[src/rtl/traffic_light_pkg.sv]
// Shared types and defaults for the traffic light controller: state encoding,
// default phase durations and the phase rotation order.
package traffic_light_pkg;

  typedef enum logic [1:0] {
    S_RED    = 2'd0,
    S_GREEN  = 2'd1,
    S_YELLOW = 2'd2
  } state_e;

  localparam int DEF_RED_CYCLES    = 4;
  localparam int DEF_GREEN_CYCLES  = 4;
  localparam int DEF_YELLOW_CYCLES = 2;

  // Any encoding outside the three legal phases recovers to RED.
  function automatic state_e next_state(input state_e s);
    case (s)
      S_RED:    next_state = S_GREEN;
      S_GREEN:  next_state = S_YELLOW;
      S_YELLOW: next_state = S_RED;
      default:  next_state = S_RED;
    endcase
  endfunction

endpackage

[src/rtl/traffic_light_fsm_phase_timer.sv]
// Phase timer: TW-bit up-counter that restarts at 0 on load and flags when the
// count reaches the current phase limit.
module phase_timer #(
  parameter int TW = 2
) (
  input  logic          clk,
  input  logic          reset,
  input  logic          load,
  input  logic [TW-1:0] limit,
  output logic          done
);

  logic [TW-1:0] cnt_q;
  logic [TW-1:0] cnt_d;

  always_comb begin
    cnt_d = cnt_q + TW'(1);
    if (load) cnt_d = '0;
  end

  always_ff @(posedge clk) begin
    if (reset) cnt_q <= '0;
    else       cnt_q <= cnt_d;
  end

  assign done = (cnt_q == limit);

endmodule

[src/rtl/traffic_light_fsm.sv]
// Three-phase Moore traffic light (RED -> GREEN -> YELLOW) with registered
// one-hot lamps. Define TRAFFIC_LIGHT_STATUS_EN to add state_o/remaining_o.
module traffic_light_fsm
  import traffic_light_pkg::*;
#(
  parameter int RED_CYCLES    = DEF_RED_CYCLES,
  parameter int GREEN_CYCLES  = DEF_GREEN_CYCLES,
  parameter int YELLOW_CYCLES = DEF_YELLOW_CYCLES,
  localparam int MAX_CYCLES   = (RED_CYCLES > GREEN_CYCLES)
                                ? ((RED_CYCLES > YELLOW_CYCLES) ? RED_CYCLES : YELLOW_CYCLES)
                                : ((GREEN_CYCLES > YELLOW_CYCLES) ? GREEN_CYCLES : YELLOW_CYCLES),
  localparam int TW           = (MAX_CYCLES > 1) ? $clog2(MAX_CYCLES) : 1
) (
  input  logic          clk,
  input  logic          reset,
  output logic          red,
  output logic          green,
  output logic          yellow
`ifdef TRAFFIC_LIGHT_STATUS_EN
  ,
  output logic [1:0]    state_o,
  output logic [TW-1:0] remaining_o
`endif
);

  localparam logic [TW-1:0] RED_LIM    = TW'(RED_CYCLES - 1);
  localparam logic [TW-1:0] GREEN_LIM  = TW'(GREEN_CYCLES - 1);
  localparam logic [TW-1:0] YELLOW_LIM = TW'(YELLOW_CYCLES - 1);

  function automatic logic [TW-1:0] phase_limit(input state_e s);
    case (s)
      S_RED:    phase_limit = RED_LIM;
      S_GREEN:  phase_limit = GREEN_LIM;
      S_YELLOW: phase_limit = YELLOW_LIM;
      default:  phase_limit = '0;
    endcase
  endfunction

  state_e        state_q;
  state_e        state_d;
  logic          red_q, green_q, yellow_q;
  logic          timer_done;
  logic          bad_state;
  logic          load;
  logic [TW-1:0] limit;

  // An illegal encoding forces an immediate advance so the timer restarts too.
  always_comb begin
    limit     = phase_limit(state_q);
    bad_state = !(state_q inside {S_RED, S_GREEN, S_YELLOW});
    load      = timer_done | bad_state;
    state_d   = state_q;
    if (load) state_d = next_state(state_q);
  end

  phase_timer #(.TW(TW)) u_timer (
    .clk   (clk),
    .reset (reset),
    .load  (load),
    .limit (limit),
    .done  (timer_done)
  );

  // Lamps are registered from the next state so they align with state_q.
  always_ff @(posedge clk) begin
    if (reset) begin
      state_q  <= S_RED;
      red_q    <= 1'b1;
      green_q  <= 1'b0;
      yellow_q <= 1'b0;
    end else begin
      state_q  <= state_d;
      red_q    <= (state_d == S_RED);
      green_q  <= (state_d == S_GREEN);
      yellow_q <= (state_d == S_YELLOW);
    end
  end

  assign red    = red_q;
  assign green  = green_q;
  assign yellow = yellow_q;

`ifdef TRAFFIC_LIGHT_STATUS_EN
  logic [TW-1:0] remaining_q;

  // Down-counter mirroring the timer: reloads at each phase boundary.
  always_ff @(posedge clk) begin
    if (reset)     remaining_q <= RED_LIM;
    else if (load) remaining_q <= phase_limit(state_d);
    else           remaining_q <= remaining_q - TW'(1);
  end

  assign state_o     = state_q;
  assign remaining_o = remaining_q;
`endif

endmodule

[config.mk]
export PLATFORM = ihp-sg13g2
export DESIGN_NAME = traffic_light_fsm
export DESIGN_NICKNAME = d
export VERILOG_FILES = /design/src/rtl/traffic_light_pkg.sv /design/src/rtl/traffic_light_fsm_phase_timer.sv /design/src/rtl/traffic_light_fsm.sv
export SDC_FILE = /design/constraint.sdc
export NUM_CORES = 1
export LEC_CHECK = 0
export BUFFER_PORTS_ARGS = -buffer_cell sg13g2_buf_4
export CAP_MARGIN = 40
export CORE_AREA = 30 30 93 96
export DETAILED_ROUTE_END_ITERATION = 10
export DIE_AREA = 0 0 123 126
export PLACE_DENSITY = 0.33
export SETUP_SLACK_MARGIN = 0.4
export SYNTH_ARGS = -nofsm -noshare
export SYNTH_HDL_FRONTEND = slang
export SYNTH_HIERARCHICAL = 1
export SYNTH_SLANG_ARGS = --single-unit
[constraint.sdc]
create_clock -name clk -period 1 [get_ports clk]
set_clock_uncertainty 0.05 [all_clocks]
set_input_delay 0.05 -clock clk [delete_from_list [all_inputs] [get_ports clk]]
set_output_delay 0.05 -clock clk [all_outputs]
set_load 0.01 [all_outputs]
==> impl_metrics.ini, run 1 <==
[outcome]
status = finished with violations
violations = hold timing

[sta]
fmax_mhz = 1120
fin_hold_ws_ns = -0.0005467
period_share = 0.8927
min_period_ns = 0.8927
setup_viol = 0
max-slew-margin-rel = 0.9641
slew_viol_final = 0
worst_pin_slew_ns = 0.09000
rsz0062_at_grt = true
hold_viol = 1
tns_ns = 0
fanout_violations = 0

[power_and_ir_drop]
power.total_w = 0.0004727
power.density_nw_per_um2 = 709.9
p_leak_nw = 209.2
peakVddDrop_mv = 2.007

[setup_path]
max_stage_delay_ns = 0.20
critPathLaunchType = register
ff2ff_path_depth = 6
path_cells = inv_1 -> xor2_1 -> nor2_2 -> buf_1 -> nand2b_2 -> nor3_1
rr_startpoint = yellow
cpMaxStageDelayCell = dfrbpq_2
end_kind = register
ff2ff_setup_slack_ns = 0.11
r2r-end = u_timer/cnt_q[0]
worstPathRequired_ns = 0.97
path_class = reg2reg
arrival_ns = 0.87
crit_fanout = 4

[layout]
final_area_um2 = 665.9
n_antenna_cell = 0
syn2layout_area_growth_pct = 50.41
drive_gt1_frac = 0.4222
finalNetCount = 48

[placed_design]
hpwl_um = 599.4
port_buffers = 4
placed_cell_area_um2 = 540.7
finalWeightedCongestion = 0.4738

[grt]
grt_max_degree = 6
grt_pass1_wl_um = 1375
antenna_found_initial = 0
grt_pass1_vias = 204
gr-usage-all-layers = 0.009278
overflow = 0

[drt]
route.metal4.wl_um = 0
vias = 194
wl_per_cell_um = 19.82
wl_metal3_um = 343
viasPerCell = 4.311
drt-initial-drc-count = 7
drtAntennaViolNets = 0
metal2_length_um = 549
drc = 0
dr.pass1.iters = 3
route.final.wire_length_um = 892

[die]
die_w_um = 123
num_rows = 17
tap_cells = 0
dieArea_um2 = 15500
core_um2 = 4010
pin_count = 5
start_util = 0.1104
fp.dieH_um = 126

[hold_path]
min_to = u_timer/cnt_q[0]
hp-class = in2reg
hold_depth = 2
hold_start = reset

[yosys]
netlist_top_cells_count = 5 x dfrbpq_1, 2 x nor3_1, 2 x tiehi, 2 x xnor2_1, 2 x xor2_1
ys_ff_latch = 5
synthFlopType = dfrbpq_1
synth_top_area_frac = 0.5533
ys_seq_area_frac = 0.5533
mappedNetlistArea_um2 = 442.7
yosysWarnings = 4
yosysUniqueCellTypes = 16
syn_inst = 24
post-synth-top-area-cell = dfrbpq_1
synth_area_leaders = dfrbpq_1 55%, xnor2_1 6.6%, xor2_1 6.6%, nor3_1 4.1%, nor3_2 3.7%
postSynthAreaPerCell_um2 = 18.45
synthMostInstantiatedCell = dfrbpq_1

[clock_network]
clkLatencyLatePin_ns = 0.15
clkTransAtPathRegs_ns = 0.04
cts_tree = done
cts_buffers = 3
cts_root_buf = buf_2
cts.path.max_buffers = 2
cts_sinks = 5
h-tree-depth = 1

[job]
max-cap-violations = 0
-- layout by cell type (no fill, tap or decap), drive strengths merged --
| cell | synthesis | layout |
|---|---|---|
| tiehi | 2 | 5 |
| inv | 1 | 2 |
| nor3 | 3 | 3 |
| xnor2 | 2 | 2 |
| nand3 | 1 | 1 |
| a21oi | 1 | 1 |
| buf | 0 | 17 |
| nand2 | 2 | 2 |
| xor2 | 2 | 2 |
| a21o | 1 | 1 |
| nor2 | 2 | 2 |
| or2 | 1 | 1 |
| dfrbpq | 5 | 5 |
| nand2b | 1 | 1 |
-- area by class of cell --
| type | instances | area [um2] |
|---|---|---|
| clock inverters | 1 | 5.443 |
| inverters | 1 | 5.443 |
| repair buffers | 14 | 150.6 |
| multi-input cells | 16 | 190.5 |
| tie cells | 5 | 36.29 |
| flip-flops and latches | 5 | 250.4 |
| fillers | 306 | 3344 |
| clock buffers | 3 | 27.22 |
-- worst max-delay path by stage --
stage	startpoint	endpoint	slack, ns	depth (start not counted)
2_1_floorplan	yellow	red	0.12	6
3_3_place_gp	yellow	red	0.06	6
3_5_place_dp	yellow	red	0.07	6
4_1_cts	yellow	red	0.12	6
5_1_grt	yellow	yellow	0.05	6
6_report	yellow	u_timer/cnt_q[0]	0.11	6
-- timing repair --
item | CTS | global route
endpoints found under the setup margin | 6 | 7
hold endpoints to repair | 3 | 3
setup buffers | 7 | 2
resized for setup | 2 | 5
pin swaps | 3 | 3
-- logic make-up (layout without fill, tap and decap cells) --
logic type	count (synthesis)	after routing	share of synthesized area
flops	5	5	0.5533
xor+xnor	4	4	0.1311
other cells	2	5	0.03279
simple gates	10	10	0.2213
buf+inv	1	19	0.01230
compound gates	2	2	0.04918
-- through the flow --
stage / utilization / setup slack (ns) / std cells / hold WS (ns)
2_1_floorplan: - / 0.1207 / 27 / 0.05268
4_1_cts: 0.1566 / 0.1221 / 43 / -0.006952
3_5_place_dp: 0.1348 / 0.07205 / 32 / 0.1552
5_1_grt: 0.1661 / 0.05115 / 45 / -0.01583
6_report: 0.1661 / 0.1073 / 45 / -0.0005467
3_3_place_gp: 0.1348 / 0.05821 / 32 / 0.1568
-- report_power, final --
part / total (W) / switching (W) / internal, W
Combinational: 0.0000574 / 0.0000251 / 0.0000323
Sequential: 0.000297 / 0.00000780 / 0.000289
Clock: 0.000118 / 0.0000563 / 0.0000619
-- worst max-delay path: cells and delay by family (launching register included) --
kind          cells  cell delay, ns
simple gates      3            0.27
flops             1            0.20
buf+inv           2            0.12
xor+xnor          1            0.12
-- state kept, by name, indices dropped and copies added (netlist names) --
| name | flops |
|---|---|
| u_timer/cnt_q | 2 |
| red | 1 |
| yellow | 1 |
| green | 1 |
-- layer usage --
| layer | vias up | GRT usage | part of all wire |
|---|---|---|---|
| Metal5 | - | 0 | 0 |
| Metal4 | 0 | 0 | 0 |
| Metal3 | 0 | 0.01396 | 0.38 |
| Metal2 | 78 | 0.02450 | 0.62 |
| Metal1 | 116 | - | - |
No activity file was read; power rests on OpenSTA's default activity.
==> run 2, diff against run 1 <==
- CORE_AREA: 30 30 93 96 -> 18 18 81 84
- DIE_AREA: 0 0 123 126 -> 0 0 99 102
- SETUP_SLACK_MARGIN: 0.4 -> 0.05
==> impl_metrics.ini, run 2 (synthesis gave the netlist of run 1 again) <==
[outcome]
status = complete, no violations

[drt]
wl_per_cell_um = 16.82
drc = 0
route.final.wire_length_um = 639
vias = 174
drtAntennaViolNets = 0
viasPerCell = 4.579
drt-initial-drc-count = 4
dr.pass1.iters = 2

[placed_design]
placed_cell_area_um2 = 542.5
hpwl_um = 528.6
dpl.cell_count = 33
port_buffers = 4
finalWeightedCongestion = 0.4514

[grt]
grt_pass1_wl_um = 1036
overflow = 0
gr-usage-all-layers = 0.01168
grt_max_degree = 6
grt_pass1_vias = 185
antenna_found_initial = 0

[die]
die_w_um = 99
num_rows = 17
pin_count = 5
fp.dieH_um = 102
start_util = 0.1104
tap_cells = 0
dieArea_um2 = 10100
core_um2 = 4010

[setup_path]
r2r-end = red
crit_start = yellow
end_kind = register
worstPathRequired_ns = 0.98
path_delay_family = simple AND/OR/NAND/NOR gates
crit_fanout = 4
crit_buf_inv = 0
path_class = reg2reg
max_stage_delay_ns = 0.20
rr_startpoint = yellow
crit_path_frequent_cell = nor2_2
path_cells = nand2_1 -> xor2_1 -> nor2_2 -> nor2_2 -> or2_1 -> a21o_1
cpMaxStageDelayCell = dfrbpq_2
ff2ff_setup_slack_ns = 0.09
critPathLaunchType = register
ff2ff_path_depth = 6
arrival_ns = 0.89

[sta]
period_share = 0.9070
hold_viol = 0
max-slew-margin-rel = 0.9586
fanout_violations = 0
worst_pin_slew_ns = 0.1037
fmax_mhz = 1103
tns_ns = 0
rsz0062_at_grt = false
min_period_ns = 0.9070
slew_viol_final = 0
setup_viol = 0

[layout]
largest_reg_flops = 2
layout_common_cells = 5 x tiehi, 4 x buf_4, 3 x buf_2, 3 x dfrbpq_1
final_common_cell = tiehi
finalNetCount = 41
stdcell_count = 38
final_area_um2 = 593.3
fin_util = 0.1480
fillers = 303
drive_gt1_frac = 0.3421
n_antenna_cell = 0
regMostFlops = u_timer/cnt_q
syn2layout_area_growth_pct = 34.02

[clock_network]
h-tree-depth = 1
cts.path.max_buffers = 2
clkTransAtPathRegs_ns = 0.04
cts_post_setup_buffers_inserted = 0
cts_sinks = 5
cts_tree = done
clkLatencyLatePin_ns = 0.14
cts_root_buf = buf_2
cts_buffers = 3

[power_and_ir_drop]
clockPowerShare = 0.242
seqPwrFrac = 0.646
swShare = 0.1719
power.total_w = 0.0004570
p_leak_nw = 213.9
p_comb_frac = 0.113
netSwitchingPower_w = 0.00007857
internal_power_w = 0.0003782
power.density_nw_per_um2 = 770.3
peakVddDrop_mv = 2.771

[job]
max-cap-violations = 0

[hold_path]
hp-class = reg2reg
min_to = green
hold_depth = 1
hold_start = yellow
[run 2: routing by layer]
layer	track usage	vias up	wire length [um]
Metal1	-	103	-
Metal2	0.01928	71	262
Metal3	0.02638	0	376
Metal4	0	0	0
Metal5	0	-	0
[run 2: worst max-delay path by stage]
| stage | end | depth (start not counted) |
|---|---|---|
| CTS | red | 6 |
| floorplan | red | 6 |
| detailed placement | red | 6 |
| global route | red | 6 |
| finish | red | 6 |
| global placement | red | 6 |
[run 2: timing repair]
item | CTS | global route
hold endpoints to repair | 0 | 1
resized for setup | 0 | 1
endpoints found under the setup margin | 0 | 3
hold buffers | 0 | 1
[run 2: per-stage QoR]
step           hold slack (ns)  setup WS (ns)
2_1_floorplan          0.05272        0.05400
3_3_place_gp            0.1576        0.06698
3_5_place_dp            0.1583        0.06772
4_1_cts               0.001858        0.06162
5_1_grt                 0.2423        0.05164
6_report                0.2249        0.09301
[run 2: final cells by class]
cell class / count / area, um2 / area share
inverter: 1 / 5.443 / 0.009174
sequential: 5 / 248.6 / 0.4190
multi-input combinational: 16 / 181.4 / 0.3058
clock inverter: 1 / 5.443 / 0.009174
clock buffer: 3 / 27.22 / 0.04587
tie: 5 / 36.29 / 0.06116
timing repair buffer: 7 / 88.91 / 0.1498
[run 2: power by group through the flow]
stage | Clock (W) | Combinational, W | Sequential (W)
global route | 0.000129 | 0.0000580 | 0.000296
finish | 0.000110 | 0.0000515 | 0.000295
CTS | 0.000117 | 0.0000501 | 0.000295
global placement | 0 | 0.0000505 | 0.000298
floorplan | 0 | 0.0000299 | 0.000300
detailed placement | 0 | 0.0000497 | 0.000298
==> run 3, diff against run 2 <==
- GPL_TIMING_DRIVEN: unset -> 0
==> impl_metrics.ini, run 3 (synthesis gave the netlist of run 1 again) <==
[die]
core_um2 = 4010
pin_count = 5
start_util = 0.1104
fp.dieH_um = 102
die_w_um = 99
dieArea_um2 = 10100
num_rows = 17
tap_cells = 0

[drt]
wl_per_cell_um = 17.70
route.final.wire_length_um = 779
vias = 200
route.metal4.wl_um = 0
drtAntennaViolNets = 0
drc = 0
viasPerCell = 4.545
drt-initial-drc-count = 15
dr.pass1.iters = 2
wl_metal3_um = 393
metal2_length_um = 385

[placed_design]
port_buffers = 4
place_ws_ns = -0.003973
finalWeightedCongestion = 0.4553
placed_cell_area_um2 = 528.0
dpl.cell_count = 31

[grt]
grt_max_degree = 7
antenna_found_initial = 0
grt_pass1_vias = 196
overflow = 0
grt_pass1_wl_um = 1108
gr-usage-all-layers = 0.01179

[power_and_ir_drop]
peakVddDrop_mv = 1.889
swShare = 0.1811
seqPwrFrac = 0.637
clockPowerShare = 0.241
power.density_nw_per_um2 = 721.0
p_leak_nw = 210.4
netSwitchingPower_w = 0.00008458
internal_power_w = 0.0003822
p_comb_frac = 0.123
power.total_w = 0.0004670

[setup_path]
arrival_ns = 0.91
worstPathRequired_ns = 0.98
crit_fanout = 6
path_class = reg2reg
end_kind = register
rr_startpoint = yellow
crit_start = yellow
critPathLaunchType = register

[hold_path]
hold_start = reset
hp-class = in2reg

[sta]
fanout_violations = 0
period_share = 0.9314
fmax_mhz = 1074
setup_ws_ns = 0.06865
hold_viol = 0
min_period_ns = 0.9314
slew_viol_final = 0
worst_pin_slew_ns = 0.08628
rsz0062_at_grt = true
max-slew-margin-rel = 0.9656
setup_viol = 0
tns_ns = 0

[layout]
largest_reg_flops = 2
finalNetCount = 47
stdcell_count = 44
final_common_cell = buf_1
layout_common_cells = 8 x buf_1, 5 x tiehi, 4 x buf_4
regMostFlops = u_timer/cnt_q
n_antenna_cell = 0
fillers = 308
drive_gt1_frac = 0.3409
final_area_um2 = 647.7
syn2layout_area_growth_pct = 46.31

[clock_network]
cts_root_buf = buf_2
cts_sinks = 5
cts.path.max_buffers = 2
cts_tree = done
clkLatencyLatePin_ns = 0.14
cts_buffers = 3
clkTransAtPathRegs_ns = 0.04
h-tree-depth = 1

[job]
max-cap-violations = 0

[outcome]
status = complete, no violations
[run 3: worst max-delay path: stages (launching register included)]
cell and delay (ns):
dfrbpq_2 0.21, nand2_2 0.07, xor2_1 0.11, nor2_2 0.10, nor2_2 0.06, or2_1 0.11
a21o_1 0.11
[run 3: path summary, 6_finish.rpt]
kind,end,slack (ns),cells after the start
worst max register to register,red,0.07,6
worst min register to register,u_timer/cnt_q[0],0.25,1
worst max-delay path,red,0.07,6
worst min-delay path,yellow,0.006,2
[run 3: stage by stage]
stage | utilization | hold WS [ns]
4_1_cts | 0.1412 | 0.007277
2_1_floorplan | - | 0.05272
5_1_grt | 0.1615 | -0.00002555
3_3_place_gp | 0.1317 | 0.1588
3_5_place_dp | 0.1317 | 0.1552
6_report | 0.1615 | 0.005944
[run 3: area by class of cell]
class / count / area (um2) / share of cell area
tie cells: 5 / 36.29 / 0.05602
clock inverters: 1 / 5.443 / 0.008403
flip-flops and latches: 5 / 248.6 / 0.3838
repair buffers: 13 / 132.5 / 0.2045
clock buffers: 3 / 27.22 / 0.04202
multi-input cells: 16 / 192.3 / 0.2969
inverters: 1 / 5.443 / 0.008403
[run 3: layer usage]
| layer | global-route usage | share of wire | vias up |
|---|---|---|---|
| Metal1 | - | - | 114 |
| Metal2 | 0.02069 | 0.49 | 84 |
| Metal3 | 0.02564 | 0.50 | 2 |
| Metal4 | 0 | 0 | 0 |
| Metal5 | 0 | 0 | - |
[run 3: timing repair]
item                                    in CTS  in global routing
hold buffers                                 0                  1
endpoints found under the hold margin        0                  1
pin swaps                                    1                  7
endpoints found under the setup margin       1                  4
gates resized for setup                      2                  1
setup buffers                                0                  8
[run 3: power by group through the flow]
stage	combinational (W)	sequential (W)	clock, W
after floorplan	0.0000299	0.000300	0
after detailed placement	0.0000465	0.000300	0
after CTS	0.0000470	0.000298	0.000115
after global routing	0.0000646	0.000298	0.000134
after global placement	0.0000461	0.000301	0
final	0.0000572	0.000297	0.000112
